`config.mk`:
```
export PLATFORM = ihp-sg13g2
export DESIGN_NAME = pe_rr_arbiter
export DESIGN_NICKNAME = d
export VERILOG_FILES = /design/src/rtl/pe_rr_arbiter.sv
export SDC_FILE = /design/constraint.sdc
export NUM_CORES = 1
export LEC_CHECK = 0
export ABC_AREA = 1
export BUFFER_PORTS_ARGS = -buffer_cell sg13g2_buf_2
export CAP_MARGIN = 25
export CORE_MARGIN = 20
export CORE_UTILIZATION = 51
export CTS_CLUSTER_DIAMETER = 120
export DETAILED_ROUTE_END_ITERATION = 10
export GPL_TIMING_DRIVEN = 0
export PLACE_DENSITY = 0.87
export RECOVER_POWER = 25
export SLEW_MARGIN = 20
export SYNTH_ARGS = -nofsm -noshare
export SYNTH_HDL_FRONTEND = slang
export SYNTH_SLANG_ARGS = --single-unit
```
`constraint.sdc`:
```
create_clock -name clk -period 3.7 [get_ports clk]
set_clock_uncertainty 0.2 [all_clocks]
set_input_delay 0.37 -clock clk [delete_from_list [all_inputs] [get_ports clk]]
set_output_delay 0.37 -clock clk [all_outputs]
set_load 0.01 [all_outputs]
```
`src/rtl/pe_rr_arbiter.sv`:
```
// Purpose : round-robin share of one NoC injection port among NUM_REQ PE streams.
// Latency : 1 cycle from the requester handshake to o_valid.
// Backpr. : full throughput; when holding a packet and i_ready=0, all o_ready=0 and the pointer freezes.
//
// Ports:
//   clk, rst     clock and synchronous active-high reset
//   i_data       NUM_REQ packed packets, requester k at [k*total_width +: total_width]
//   i_valid      per-requester valid
//   o_ready      per-requester ready, at most one bit high
//   o_data       packet {payload | pck_num | y | x} to the router, LSB first
//   o_valid      output register holds a packet
//   i_ready      router ready
//   o_grant      one-hot source of the held packet, 0 when empty
//   o_pkt_count  per-requester 16-bit accepted-packet counters
//                (present only when PE_RR_ARBITER_PKT_COUNT_EN is defined)
module pe_rr_arbiter #(
    parameter int total_width = 32,
    parameter int x_size      = 4,
    parameter int y_size      = 4,
    parameter int pck_num     = 8,
    parameter int NUM_REQ     = 4
) (
    input  logic                           clk,
    input  logic                           rst,
    input  logic [NUM_REQ*total_width-1:0] i_data,
    input  logic [NUM_REQ-1:0]             i_valid,
    output logic [NUM_REQ-1:0]             o_ready,
    output logic [total_width-1:0]         o_data,
    output logic                           o_valid,
    input  logic                           i_ready,
    output logic [NUM_REQ-1:0]             o_grant
`ifdef PE_RR_ARBITER_PKT_COUNT_EN
    ,
    output logic [NUM_REQ*16-1:0]          o_pkt_count
`endif
);

    localparam int PTR_W     = $clog2(NUM_REQ);
    localparam int PAYLOAD_W = total_width - pck_num - y_size - x_size;

    // Single-flit packet layout; carried through untouched.
    typedef struct packed {
        logic [PAYLOAD_W-1:0] payload;
        logic [pck_num-1:0]   num;
        logic [y_size-1:0]    y;
        logic [x_size-1:0]    x;
    } pkt_t;

    typedef enum logic {
        EMPTY = 1'b0,
        FULL  = 1'b1
    } state_t;

    state_t               state_q, state_d;
    pkt_t                 pkt_q, pkt_d;
    logic [NUM_REQ-1:0]   grant_q, grant_d;
    logic [PTR_W-1:0]     last_q, last_d;
    logic [PTR_W-1:0]     sel;
    logic                 any_vld;
    logic                 can_load;
    logic                 xfer;

    // Search starts just past the last granted requester and wraps, so the
    // most recently served requester has lowest priority.
    always_comb begin
        sel     = last_q;
        any_vld = 1'b0;
        for (int i = 1; i <= NUM_REQ; i++) begin
            if (!any_vld && i_valid[PTR_W'((int'(last_q) + i) % NUM_REQ)]) begin
                sel     = PTR_W'((int'(last_q) + i) % NUM_REQ);
                any_vld = 1'b1;
            end
        end
    end

    // A drain and a load may share a cycle, so a full register can still load.
    assign can_load = (state_q == EMPTY) | i_ready;
    // Reset gates the handshake so nothing is accepted in the reset cycle.
    assign xfer     = any_vld & can_load & ~rst;

    always_comb begin
        o_ready = '0;
        if (xfer) begin
            o_ready[sel] = 1'b1;
        end
    end

    always_comb begin
        state_d = state_q;
        pkt_d   = pkt_q;
        grant_d = grant_q;
        last_d  = last_q;
        if (xfer) begin
            state_d      = FULL;
            pkt_d        = pkt_t'(i_data[int'(sel)*total_width +: total_width]);
            grant_d      = '0;
            grant_d[sel] = 1'b1;
            last_d       = sel;
        end else if (state_q == FULL && i_ready) begin
            // Drained with nothing to reload; o_data keeps its last value.
            state_d = EMPTY;
            grant_d = '0;
        end
    end

    always_ff @(posedge clk) begin
        if (rst) begin
            state_q <= EMPTY;
            pkt_q   <= '0;
            grant_q <= '0;
            last_q  <= PTR_W'(NUM_REQ - 1);
        end else begin
            state_q <= state_d;
            pkt_q   <= pkt_d;
            grant_q <= grant_d;
            last_q  <= last_d;
        end
    end

    assign o_valid = (state_q == FULL);
    assign o_data  = pkt_q;
    assign o_grant = grant_q;

`ifdef PE_RR_ARBITER_PKT_COUNT_EN
    logic [15:0] pkt_cnt_q [NUM_REQ];

    // Free-running counters; wrap naturally at 16 bits.
    always_ff @(posedge clk) begin
        if (rst) begin
            for (int k = 0; k < NUM_REQ; k++) begin
                pkt_cnt_q[k] <= '0;
            end
        end else if (xfer) begin
            pkt_cnt_q[sel] <= pkt_cnt_q[sel] + 16'd1;
        end
    end

    for (genvar g = 0; g < NUM_REQ; g++) begin : g_cnt_out
        assign o_pkt_count[g*16 +: 16] = pkt_cnt_q[g];
    end
`endif

endmodule

```
==> impl_metrics.tcl <==
set metrics [dict create \
    critPathRequiredTime_ns 3.13 \
    drive_above_1_share 0.2458 \
    core_area_mm2 0.01000 \
    gp_congestion 0.5688 \
    cts_tree "built" \
    clk-insertion-delay-late_ns 0.23 \
    grt_use_total 0.1142 \
    critical_path_buf_inv_count 7 \
    grt_max_degree 9 \
    fp-row-count 26 \
    syn_avg_cell_area_um2 11.47 \
    cts.path.max_buffers 2 \
    dp_hpwl_um 14990 \
    synth_warnings 1 \
    vias 3858 \
    grt.overflow.total 0 \
    drc_errors 0 \
    dr.pass1.iters 5 \
    post_cts_resized 0 \
    nets 856 \
    drv_fanout 0 \
    fp.dieH_um 142.3 \
    slew_headroom 0.8587 \
    cts_made_buffers 9 \
    cts_sinks 39 \
    synth_compound_area_frac 0.07621 \
    postRouteAntennaNets 0 \
    start_util 0.5332 \
    final.setup.tns_ns 0 \
    grt_pass1_wl_um 25080 \
    diodes 0 \
    netlist_area_mm2 0.005333 \
    post-cts-setup-buffers 0 \
    path_max_fanout 8 \
    period_share 0.7511 \
    worstPathCellList "buf_8 > buf_1 > inv_2 > nand2_1 > nand2_1 > nand2_1 > nand2_1 > a21oi_2 > xnor2_1 > nor2_2 > buf_2 > buf_1 > nand2_1 > inv_1 > buf_2" \
    ctsHoldBuffers 0 \
    cts_max_level 3 \
    synthXorXnorAreaFrac 0.01089 \
    ys_seq_elements 39 \
    fin_crit_ns 2.779 \
    synth_comb_area_leader "simple AND/OR/NAND/NOR gates" \
    setup-violations-final 0 \
    arrival_ns 2.21 \
    slowest_stage "xnor2_1" \
    ys_types 21 \
    min_path_type "reg2reg" \
    io_pins 176 \
    layout_common_cells "163 x buf_2, 150 x nand2_1, 77 x buf_1" \
    critPathMaxStageDelay_ns 0.24 \
    grt_pass1_vias 3713 \
    synthSimpleGateAreaFrac 0.4559 \
    drt_iter0_drc 272 \
    tap_cells 0 \
    area_growth_pct 41.17 \
    worst_pin_slew_ns 0.3544 \
    root_buffer "buf_4" \
    yosysSeqAreaShare 0.3583 \
    die-area_mm2 0.02024 \
    io_buffers 175 \
    path_common_cell "nand2_1" \
    synthCells 465 \
    cap_violations 0 \
    cp-start-kind "flop" \
    end_kind "primary output" \
    fmax_mhz 359.8 \
    clk_pin_slew_worst_paths_ns 0.04 \
    layout_commonest_cell "buf_2" \
    slew_violations 0 \
    synthMuxAreaShare 0 \
    wl_per_cell_um 24.28 \
    viasPerCell 5.358 \
    crit_family "buffers and inverters" \
    rsz0062_at_grt "false" \
    antenna_found_initial 0 \
    die_x_um 142.3 \
    status "completed" \
    wirelength_um 17480 \
    crit_type "reg2out" \
    r2r_slack_ns 1.30 \
    finalHoldViolations 0 \
]
through the flow:
step | setup slack [ns] | cell area (um^2) | util | instances | hold WS (ns)
finish | 0.9210 | 7528 | 0.7527 | 720 | 0.1214
floorplan | 1.840 | 5608 | - | 503 | 0.1150
global placement | 1.451 | 7196 | 0.7195 | 678 | 0.09698
CTS | 0.9121 | 7564 | 0.7564 | 720 | 0.1146
detailed placement | 1.168 | 7428 | 0.7427 | 710 | 0.1030
global route | 0.6877 | 7528 | 0.7527 | 720 | 0.1277
registers in the layout, indices dropped and copies added, names as in the netlist:
register,flops
o_valid,1
o_grant,4
last_q,2
o_data,32
area by class of cell:
cell class	count	area (um^2)
Clock inverter	1	5.443
Clock buffer	9	130.6
Multi-Input combinational cell	347	2896
Inverter	44	241.3
Buffer	34	277.6
Sequential cell	39	1911
Tie cell	39	283.0
Timing Repair Buffer	207	1784
Fill cell	529	2473
routing by layer:
metal / routed length (um) / global-route usage / share of wire
Metal5: 14 / 0 / 0.00080
Metal4: 1187 / 0.009123 / 0.068
Metal3: 7238 / 0.1700 / 0.41
Metal2: 9037 / 0.2940 / 0.52
synth_stat cells:
cell	count	area, um^2
inv_1	43	234.1
nor2_2	2	21.77
nand2_1	150	1089
a21oi_2	1	14.52
buf_2	8	72.58
dfrbpq_1	39	1911
buf_8	1	23.59
nor2b_1	32	290.3
nand3_1	71	644.1
nor3_1	33	299.4
nand2b_1	2	18.14
inv_2	1	7.258
nor2_1	8	58.06
o21ai_1	4	36.29
a21oi_1	38	344.7
tiehi	1	7.258
nand4_1	1	10.89
a22oi_1	1	10.85
buf_1	25	181.4
xnor2_1	3	43.55
xor2_1	1	14.52
kinds of logic (layout without fill, tap and decap cells):
family,Yosys count,after routing
AOI/OAI and AO/OA,44,44
xor gates and xnor gates,4,4
buffers and inverters,78,295
DFF,39,39
other,1,39
and+or+nand+nor,299,299
worst min-delay path, cell delays in order (launching register included):
cell and delay (ns):
dfrbpq_1 0.19, nand3_1 0.05, a21oi_1 0.06
worst paths after layout:
kind / endpoint / startpoint / cells past startpoint
worst max-delay path: o_ready[0] / last_q[0] / 15
worst min-delay path: o_grant[0] / o_grant[0] / 2
worst max register to register: o_data[18] / last_q[0] / 19
worst min register to register: o_grant[0] / o_grant[0] / 2
Power is not shown: default switching activity piles up to over one toggle a cycle in this logic, so the estimate is an artifact.
